## src/rtl/pwm_pkg.sv

```systemverilog
// Shared helpers for the PWM generator: counter width function and
// elaboration-check messages.
package pwm_pkg;

    localparam string MSG_PERIOD = "pwm: PERIOD must be >= 1";
    localparam string MSG_DUTY_HI = "pwm: DUTY must not exceed PERIOD";
    localparam string MSG_DUTY_LO = "pwm: DUTY must not be negative";

    // Counter width for a modulo-PERIOD counter, never narrower than one bit.
    function automatic int calc_cw(input int period);
        int w;
        w = $clog2(period);
        return (w < 1) ? 1 : w;
    endfunction

endpackage

```

## src/rtl/pwm_counter.sv

```systemverilog
// Free-running modulo-PERIOD counter; wrap flags the terminal count.
module pwm_counter
    import pwm_pkg::*;
#(
    parameter int PERIOD = 100
) (
    input  logic                         clk,
    input  logic                         rst,
    output logic [calc_cw(PERIOD)-1:0]   cnt,
    output logic                         wrap
);

    localparam int CW = calc_cw(PERIOD);
    localparam logic [CW-1:0] LAST = CW'(PERIOD - 1);

    logic [CW-1:0] cnt_reg;

    assign cnt  = cnt_reg;
    assign wrap = (cnt_reg == LAST);

    always_ff @(posedge clk) begin
        if (rst) begin
            cnt_reg <= '0;
        end else if (wrap) begin
            cnt_reg <= '0;
        end else begin
            cnt_reg <= cnt_reg + CW'(1);
        end
    end

endmodule

```

## src/rtl/pwm.sv

```systemverilog
// Fixed-configuration PWM generator: signal is high DUTY of every PERIOD cycles.
// Optional macro PWM_SYNC_OUT_EN adds a registered period_start pulse output.
module pwm
    import pwm_pkg::*;
#(
    parameter int DUTY   = 50,
    parameter int PERIOD = 100
) (
    input  logic clk,
    input  logic rst,
`ifdef PWM_SYNC_OUT_EN
    output logic period_start,
`endif
    output logic signal
);

    localparam int CW = calc_cw(PERIOD);
    // One extra bit so DUTY == PERIOD still compares correctly.
    localparam logic [CW:0] DUTY_W = (CW + 1)'(DUTY);

    if (PERIOD < 1) begin : g_chk_period
        $fatal(1, "%s", MSG_PERIOD);
    end
    if (DUTY > PERIOD) begin : g_chk_duty_hi
        $fatal(1, "%s", MSG_DUTY_HI);
    end
    if (DUTY < 0) begin : g_chk_duty_lo
        $fatal(1, "%s", MSG_DUTY_LO);
    end

    logic [CW-1:0] cnt;
    logic          wrap;
    logic          signal_reg;

    pwm_counter #(
        .PERIOD (PERIOD)
    ) u_counter (
        .clk  (clk),
        .rst  (rst),
        .cnt  (cnt),
        .wrap (wrap)
    );

    always_ff @(posedge clk) begin
        if (rst) begin
            signal_reg <= 1'b0;
        end else begin
            signal_reg <= ({1'b0, cnt} < DUTY_W);
        end
    end

    assign signal = signal_reg;

`ifdef PWM_SYNC_OUT_EN
    logic period_start_reg;

    // Registered alongside signal_reg so the pulse lines up with the period's first cycle.
    always_ff @(posedge clk) begin
        if (rst) begin
            period_start_reg <= 1'b0;
        end else begin
            period_start_reg <= (cnt == '0);
        end
    end

    assign period_start = period_start_reg;
    logic unused_wrap;
    assign unused_wrap = wrap;
`else
    logic unused_wrap;
    assign unused_wrap = wrap;
`endif

endmodule

```

## config.mk

```make
export PLATFORM = asap7
export DESIGN_NAME = pwm
export DESIGN_NICKNAME = d
export VERILOG_FILES = /design/src/rtl/pwm_pkg.sv /design/src/rtl/pwm_counter.sv /design/src/rtl/pwm.sv
export SDC_FILE = /design/constraint.sdc
export NUM_CORES = 1
export LEC_CHECK = 0
export ABC_AREA = 1
export ABC_CLOCK_PERIOD_IN_PS = 340
export BUFFER_PORTS_ARGS = -buffer_cell BUFx2_ASAP7_75t_R
export CELL_PAD_IN_SITES_DETAIL_PLACEMENT = 0
export CELL_PAD_IN_SITES_GLOBAL_PLACEMENT = 2
export CORE_MARGIN = 1
export CORE_UTILIZATION = 29
export CORNER = TC
export CTS_CLUSTER_SIZE = 24
export DETAILED_ROUTE_END_ITERATION = 16
export PLACE_DENSITY = 0.73
export SYNTH_ARGS = -nofsm -noshare
export SYNTH_HDL_FRONTEND = slang
export SYNTH_HIERARCHICAL = 1
export SYNTH_MINIMUM_KEEP_SIZE = 0
export SYNTH_SLANG_ARGS = --single-unit
```

## constraint.sdc

```tcl
# times in ps, capacitances in fF
create_clock -name clk -period 340 [get_ports clk]
set_input_delay 68 -clock clk [delete_from_list [all_inputs] [get_ports clk]]
set_output_delay 68 -clock clk [all_outputs]
set_load 3 [all_outputs]
```

### Word level (Yosys, flattened, before mapping)

Cells that the tools add are included.

* add/sub/neg operators: 1
* order comparisons: 1
* eq/ne operators: 1
* reduce and logical (&&, ||, !) cells: 1

Operators with widths (count)
* $add 7x1->7 const B: 1
* $eq 7x7->1 const B: 1
* $lt 7x6->1 const B: 1
* $reduce_or 2->1: 1

* register bits after elaboration: 8
* input bits: 2
* output and inout bits: 1
* logic and storage cells: 6

### Longest topological paths before layout

Gate-level depths: netlist (run 1).

* word-level depth: 2
* mapped depth: 5
* mapped depth without buffers: 5

### By module

The synthesis (run 1) kept the hierarchy.

Modules (own cells, without submodules)
* pwm_counter: times used 1, cells an instance 43, area an instance 5.380 µm², sequential area each 2.041 µm²
* pwm: times used 1, cells an instance 8, area an instance 0.846 µm², sequential area each 0.292 µm²

### Worst setup path after synthesis (run 1)

OpenSTA, ideal clock, no wires.

* path kind: register to register
* start: register u_counter.cnt_reg[4], in the netlist u_counter/cnt[4]
* end: register u_counter.cnt_reg[2], in the netlist u_counter/cnt[2]
* setup time: 21.3 ps
* arrival: 154.5 ps
* data required time: 318.7 ps
* slack: 164.2 ps
* stages on the path, launching flop included: 5
* path buffers: 0
* clock period less this slack: 175.8 ps
* cell sequence: DFFHQNx1 > AND2x2 > NAND2x1 > OAI21x1 > AOI21x1

* longest elaborated chain between the ends: 2

Ends and longest elaborated chain
* start: declaration: RTL line pwm_counter.sv:16 `logic [CW-1:0] cnt_reg;`
* start signal: assignment: RTL line pwm_counter.sv:27 `cnt_reg <= cnt_reg + CW'(1);`
* $eq 7x7->1: RTL line pwm_counter.sv:19 `assign wrap = (cnt_reg == LAST);`
* $reduce_or 2->1 (no line)

Every way passes these cells.
A chain may end at the register's enable or synchronous reset.

### Worst setup path in the final report (run 1)

* start: register signal_reg, in the netlist signal
* end: output signal

RTL lines
* start: declaration: RTL line pwm.sv:33 `logic signal_reg;`
* start signal: assignment: RTL line pwm.sv:48 `signal_reg <= ({1'b0, cnt} < DUTY_W);`
* end: declaration: RTL line pwm.sv:14 `output logic signal`

No word-level cell between the ends.

==> results of run 1 <==
power by group:
| group | internal, mW | leakage [nW] | switching (mW) |
|---|---|---|---|
| sequential | 0.0289 | 1.78 | 0.000949 |
| combinational | 0.00194 | 3.73 | 0.00315 |
| clock | 0.00903 | 0.205 | 0.00929 |
| total | 0.0398 | 5.72 | 0.0134 |
critical path: stages, from the launching register on:
cell      delay [ps]
DFFHQNx1          50
INVx1              9
BUFx2             23
layout make-up:
class | instances | area share (%)
clock buffers | 3 | 2.941
inverters | 10 | 6.275
multi-input cells | 32 | 44.90
flip-flops and latches | 8 | 31.37
well taps | 32 | 12.55
repair buffers | 2 | 1.961
placed cells by master (no fill, tap or decap):
cell,count
NOR2x1,9
INVx1,8
DFFHQNx1,8
NAND2x1,6
BUFx2,5
AOI21x1,4
OAI21x1,3
AND2x2,2
INVx2,2
NAND2x2,2
XOR2x2,2
OR2x2,1
NOR2x2,1
AO21x1,1
OA21x2,1
worst min-delay path by stage:
stage / to / slack [ps] / cells after the start
after floorplan: u_counter/cnt[6] / 70 / 2
after global placement: u_counter/cnt[6] / 74 / 2
after detailed placement: u_counter/cnt[6] / 73 / 2
after CTS: signal / 59 / 3
after global routing: u_counter/cnt[1] / 59 / 3
final: u_counter/cnt[1] / 60 / 3
per-layer routing:
layer	GRT usage (%)	vias to the layer above	wire, um
M1	-	159	-
M2	4.633	168	30
M3	3.892	15	30
M4	1.765	2	7
M5	1.807	0	1
M6	0	0	0
M7	0	-	0
==> results_dict.tcl, run 1 <==
set metrics [dict create \
    cts_max_level 1 \
    ff2ff_path_depth 4 \
    clkLatencyLatePin_ps 37 \
    place_inst 84 \
    final.min_clock_period_ps 186.8 \
    startpoint_type "flip-flop" \
    end_kind "output port" \
    syn_avg_cell_area_um2 0.1228 \
    dpl.hpwl_um 59 \
    grt_start_max_net_pins 7 \
    cts_tree "done" \
    worstPathArrival_ps 119 \
    reg2reg_from "u_counter/cnt[0]" \
    start_util_pct 31.32 \
    crit_start "signal" \
    setup_violations 0 \
    max_freq_mhz 5353 \
    synth_area_um2 6.138 \
    largest_reg_flops 7 \
    crit_fanout 1 \
    diodes 0 \
    wire_per_inst_um 0.8161 \
    grt_pass1_wl_um 121 \
    die-area_um2 43.56 \
    fin_worst_skew_ps 1.795 \
    ioPinCount 3 \
    route.vias.total 344 \
    rsz0062_at_grt "false" \
    seq_area_um2 2.333 \
    power_density_nw_per_um2 7156 \
    core_area_um2 19.60 \
    ant_nets 0 \
    period_share_pct 54.95 \
    final_cells 87 \
    rrSetupSlack_ps 166 \
    cts_root_buf "BUFx2" \
    slew_headroom_pct 77.84 \
    worst_slew_pin_slew_ps 70.92 \
    finalSetupTns_ps 0 \
    required_ps 272 \
    cts_resized 0 \
    port_buffers 2 \
    final.fill_count 100 \
    design_area_um2 7.436 \
    hold_buffers 0 \
    holdWs_ps 59.80 \
    crit_type "reg -> out" \
    leakage_nw 5.722 \
    yosysWarnings 33 \
    clkSlewWorstSetupHoldPaths_ps 16 \
    cts_buffers 3 \
    hold_viol 0 \
    overflow 0 \
    track_usage_pct 2.411 \
    post-place-ws_ps 161.6 \
    ctsLongestPathBuffers 2 \
    finalMaxSlewViolations 0 \
    synthToLayoutAreaGrowth_pct 21.14 \
    layout-drive-gt1-share_pct 29.09 \
    crit-reg2reg-capture "u_counter/cnt[5]" \
    first_global_vias 327 \
    die_w_um 6.600 \
    max-cap-violations 0 \
    max-vdd-ir-drop_uv 1085 \
    setup_slack_ps 153.2 \
    fin_util_pct 37.95 \
    outcome "finished, final reports clean" \
    nNetsFinal 59 \
    crit_path_end "signal" \
    multi_input_area_um2 3.339 \
    first_pass_iters 1 \
    syn_inst 50 \
    placed_area_um2 7.217 \
    clkSinkCount 8 \
    dr.first_iter.drc_count 0 \
    worstHoldStart "rst" \
    rows 16 \
    postRouteWirelength_um 71 \
    power_mw 0.05321 \
    vias_per_cell 3.954 \
    hp-class "in -> reg" \
    die_h_um 6.600 \
    gp_congestion 0.4697 \
    drc 0 \
    cts_setup_buffers 0 \
    synth_fp_nets 52 \
]
Note: power is estimated with default switching activity, not from simulation.
==> run 2: changes to the inputs <==
- ABC_AREA: 1 -> 0
- ABC_CLOCK_PERIOD_IN_PS: 340 -> 150
- PLACE_DENSITY: 0.73 -> 0.75
- clock period: 340 -> 150 ps (I/O delays scaled with it)
==> run 2 against run 1 <==
The run now ends with setup timing unresolved. Clock-buffer cell count unchanged. Non-clock buffer count increased by 13. Global-route usage increased by 0.55 points. Critical endpoint is now u_counter/cnt[6].
==> results_dict.tcl, run 2 <==
set metrics [dict create \
    leakage_nw 7.819 \
    max_freq_mhz 5322 \
    outcome "finished, violations left" \
    vias_per_cell 4.000 \
    layout-drive-gt1-share_pct 50.82 \
    final.min_clock_period_ps 187.9 \
    startpoint_type "flip-flop" \
    synthToLayoutAreaGrowth_pct 44.46 \
    holdWs_ps 9.781 \
    worstPathCellList "OR4x2 -> OR3x1 -> AO21x1 -> AOI21x1" \
    layout_common_cells "BUFx3 (14), DFFHQNx1 (8), INVx1 (7)" \
    dpl.hpwl_um 65.50 \
    slowest_delay_ps 58 \
    max-cap-violations 0 \
    rsz0062_at_grt "true" \
    postRouteWirelength_um 82 \
    port_buffers 2 \
    largest_reg_flops 7 \
    wire_per_inst_um 0.8817 \
    track_usage_pct 2.965 \
    period_share_pct 125.3 \
    seq_area_um2 2.333 \
    start_util_pct 30.02 \
    crit_type "reg -> reg" \
    end_kind "flip-flop" \
    ioPinCount 3 \
    grt_pass1_wl_um 148 \
    syn_avg_cell_area_um2 0.1319 \
    diodes 0 \
    dr.first_iter.drc_count 2 \
    gp_congestion 0.4573 \
    core_area_um2 18.90 \
    ant_nets 0 \
    required_ps 175 \
    syn_inst 43 \
    rows 16 \
    multi_input_area_um2 2.989 \
    ctsLongestPathBuffers 2 \
    die-area_um2 41.24 \
    hold_buffers 0 \
    critPathSlowestCell "DFFHQNx1" \
    synth_fp_nets 45 \
    synth_area_um2 5.672 \
    wl_m3_um 38 \
    max-vdd-ir-drop_uv 4465 \
    drc 0 \
    nNetsFinal 65 \
    layout_commonest_cell "BUFx3" \
    die_w_um 6.422 \
    violations "setup timing" \
    setup_slack_ps -37.89 \
    m2_length_um 37 \
    cts_max_level 1 \
    post-place-ws_ps -46.42 \
    hold_viol 0 \
    fin_worst_skew_ps 1.777 \
    overflow 0 \
    setup_violations 7 \
    slew_headroom_pct 89.44 \
    route.m4.wl_um 1 \
    first_global_vias 390 \
    grt_start_max_net_pins 6 \
    worst_slew_pin_slew_ps 33.81 \
    clkSinkCount 8 \
    hp-class "in -> reg" \
    first_pass_iters 2 \
    final.fill_count 101 \
    die_h_um 6.422 \
    crit_fanout 4 \
    route.vias.total 372 \
    cts_tree "done" \
    clkSlewWorstSetupHoldPaths_ps 16 \
    cts_buffers 3 \
    yosysWarnings 33 \
    clkLatencyLatePin_ps 38 \
    hold_path_depth 2 \
    power_density_nw_per_um2 16000 \
    worstPathArrival_ps 213 \
    cts_root_buf "BUFx2" \
    finalMaxSlewViolations 0 \
    ff2ff_path_depth 4 \
]
[run 2: final timing paths]
kind                    start                to  slack [ps]
min                       rst  u_counter/cnt[6]          10
min reg2reg  u_counter/cnt[6]  u_counter/cnt[6]          70
max reg2reg  u_counter/cnt[0]  u_counter/cnt[6]         -38
max          u_counter/cnt[0]  u_counter/cnt[6]         -38
[run 2: power by group]
group	total [mW]	leakage [nW]	internal, mW	switching [mW]
sequential	0.0677	1.78	0.0661	0.00158
clock	0.0421	0.205	0.0205	0.0217
combinational	0.0213	5.83	0.0131	0.00824
[run 2: critical path, delay by kind of cell, from the launching register on]
kind,cells,cell delay (ps)
compound gates,2,35
simple gates,2,83
flops,1,58
[run 2: what timing repair did]
| action | 4_1_cts | 5_1_grt |
|---|---|---|
| setup buffers | 3 | 1 |
| gates resized for setup | 2 | 1 |
| endpoints found under the setup margin | 7 | 8 |
| endpoints found under the hold margin | 0 | 0 |
| pin swaps | 6 | 2 |
[run 2: area by class of cell]
class | count | area share, %
Inverter | 9 | 5.160
Timing Repair Buffer | 15 | 15.84
Sequential cell | 8 | 28.47
Clock buffer | 3 | 2.669
Multi-Input combinational cell | 26 | 36.48
Tap cell | 32 | 11.39
[run 2: layer usage]
| layer | share of wire (%) | GRT usage (%) |
|---|---|---|
| M7 | 0 | 0 |
| M6 | 0 | 0 |
| M5 | 4.9 | 2.692 |
| M2 | 45 | 5.535 |
| M3 | 46 | 5.556 |
| M4 | 1.2 | 0.9091 |
[run 2: through the flow]
| stage | cells | util [%] | power (mW) | instance area (um^2) | setup TNS (ps) |
|---|---|---|---|---|---|
| floorplan | 43 | - | 0.08077 | 5.672 | -143.9 |
| global placement | 86 | 39.89 | 0.08614 | 7.538 | -161.7 |
| detailed placement | 86 | 39.89 | 0.08609 | 7.538 | -168.5 |
| CTS | 92 | 42.59 | 0.1300 | 8.048 | -172.6 |
| global route | 93 | 43.36 | 0.1352 | 8.194 | -194.6 |
| finish | 93 | 43.36 | 0.1311 | 8.194 | -151.3 |
==> run 3: changes to the inputs <==
- PLACE_DENSITY: 0.75 -> not set
- PLACE_DENSITY_LB_ADDON: not set -> 0.1
==> run 3 against run 2 <==
The flow still finishes with violations (setup timing). Final cell count fell by 2.2%. Register-to-register slack about the same. Cell area fell by 1.6%. Core utilization down 0.69 points. Sequential cell count unchanged. Largest cell class unchanged. Worst hold slack better by 0.18 ps. Die area stayed put. Sequential share of layout area up 0.46 points.
==> results_dict.tcl, run 3 (synthesis results as in run 2) <==
set metrics [dict create \
    fin_util_pct 42.67 \
    track_usage_pct 3.160 \
    die-area_um2 41.24 \
    clkPwrFrac_pct 32.0 \
    placed_area_um2 7.538 \
    p_sw_mw 0.03114 \
    setup_slack_ps -36.77 \
    violations "setup timing" \
    fin_worst_skew_ps 2.147 \
    layout_commonest_cell "BUFx3" \
    start_util_pct 30.02 \
    leakage_nw 7.516 \
    setup_violations 7 \
    clkLatencyLatePin_ps 37 \
    layout_common_cells "BUFx3 (11), INVx1 (8), DFFHQNx1 (8)" \
    p_seq_share_pct 51.6 \
    port_buffers 2 \
    crit_type "reg -> reg" \
    finalMaxSlewViolations 0 \
    core_area_um2 18.90 \
    p_int_mw 0.09983 \
    synthToLayoutAreaGrowth_pct 42.15 \
    route.vias.total 380 \
    dr.first_iter.drc_count 1 \
    max-vdd-ir-drop_uv 3764 \
    postRouteWirelength_um 85 \
    required_ps 175 \
    cts_max_level 1 \
    vias_per_cell 4.176 \
    hp-class "in -> reg" \
    rows 16 \
    wire_per_inst_um 0.9341 \
    max_freq_mhz 5354 \
    drc 0 \
    final.min_clock_period_ps 186.8 \
    cts_root_buf "BUFx2" \
    max-cap-violations 0 \
    power_density_nw_per_um2 16240 \
    die_w_um 6.422 \
    worstPathArrival_ps 212 \
    startpoint_type "flip-flop" \
    cts_buffers 3 \
    die_h_um 6.422 \
    slowest_delay_ps 57 \
    crit_fanout 4 \
    clkSinkCount 8 \
    final.fill_count 115 \
    holdWs_ps 9.963 \
    outcome "finished, violations left" \
    design_area_um2 8.063 \
    worst_slew_pin_slew_ps 48.82 \
    slew_headroom_pct 84.75 \
    dpl.hpwl_um 67.70 \
    sw_frac_of_total_pct 23.77 \
    ant_nets 0 \
    power_frac_comb_pct 16.4 \
    worstPathCellList "OR4x2 -> OR3x1 -> AO21x1 -> AOI21x1" \
    first_global_vias 397 \
    grt_start_max_net_pins 6 \
    finalSetupTns_ps -157.3 \
    ctsLongestPathBuffers 2 \
    overflow 0 \
    first_pass_iters 2 \
    largest_reg_flops 7 \
    hold_buffers 0 \
    ioPinCount 3 \
    rsz0062_at_grt "true" \
    hold_viol 0 \
    critPathSlowestCell "DFFHQNx1" \
    clkSlewWorstSetupHoldPaths_ps 16 \
    period_share_pct 124.5 \
    end_kind "flip-flop" \
    cts_tree "done" \
    gp_congestion 0.4577 \
    layout-drive-gt1-share_pct 47.46 \
    grt_pass1_wl_um 160 \
    nNetsFinal 63 \
    diodes 0 \
]
-- run 3: critical path: cells and delay by family, from the launching register on --
| family | cells | cell delay (ps) |
|---|---|---|
| simple gates | 2 | 83 |
| flops | 1 | 57 |
| compound gates | 2 | 35 |
-- run 3: power groups by stage --
stage	clock network [mW]	logic [mW]	registers [mW]
6_report	0.0419	0.0215	0.0676
5_1_grt	0.0454	0.0226	0.0677
4_1_cts	0.0427	0.0204	0.0676
3_5_place_dp	0	0.0169	0.0700
3_3_place_gp	0	0.0168	0.0699
2_1_floorplan	0	0.0105	0.0703
-- run 3: path summary, 6_finish.rpt --
path / startpoint / endpoint / slack (ps) / cells after the start
setup reg to reg: u_counter/cnt[1] / u_counter/cnt[6] / -37 / 4
hold reg to reg: u_counter/cnt[6] / u_counter/cnt[6] / 71 / 2
setup / recovery: u_counter/cnt[1] / u_counter/cnt[6] / -37 / 4
hold / removal: rst / u_counter/cnt[6] / 10 / 2
-- run 3: through the flow --
stage | cells | setup WS (ps) | power, mW
after floorplan | 43 | -51.29 | 0.08077
after global placement | 86 | -45.42 | 0.08677
after detailed placement | 86 | -46.11 | 0.08684
after CTS | 90 | -41.49 | 0.1308
after global routing | 91 | -42.82 | 0.1357
final | 91 | -36.77 | 0.1310
-- run 3: final cells by class --
type	count	area, um^2	area share, %
Clock buffer	3	0.2187	2.712
Inverter	9	0.4082	5.063
Multi-Input combinational cell	26	2.989	37.07
Tap cell	32	0.9331	11.57
Sequential cell	8	2.333	28.93
Timing Repair Buffer	13	1.181	14.65
-- run 3: per-layer routing --
layer / up-vias / GRT usage (%) / wire (um)
M7: - / 0 / 0
M6: 0 / 0 / 0
M3: 9 / 6.019 / 40
M2: 197 / 6.091 / 37
M5: 0 / 1.553 / 0
M1: 172 / - / -
M4: 2 / 1.919 / 6
-- run 3: timing repair --
item,4_1_cts,5_1_grt
setup buffers,1,2
pin swaps,6,6
setup endpoints to repair,8,8
resized for setup,3,1
hold endpoints to repair,0,0
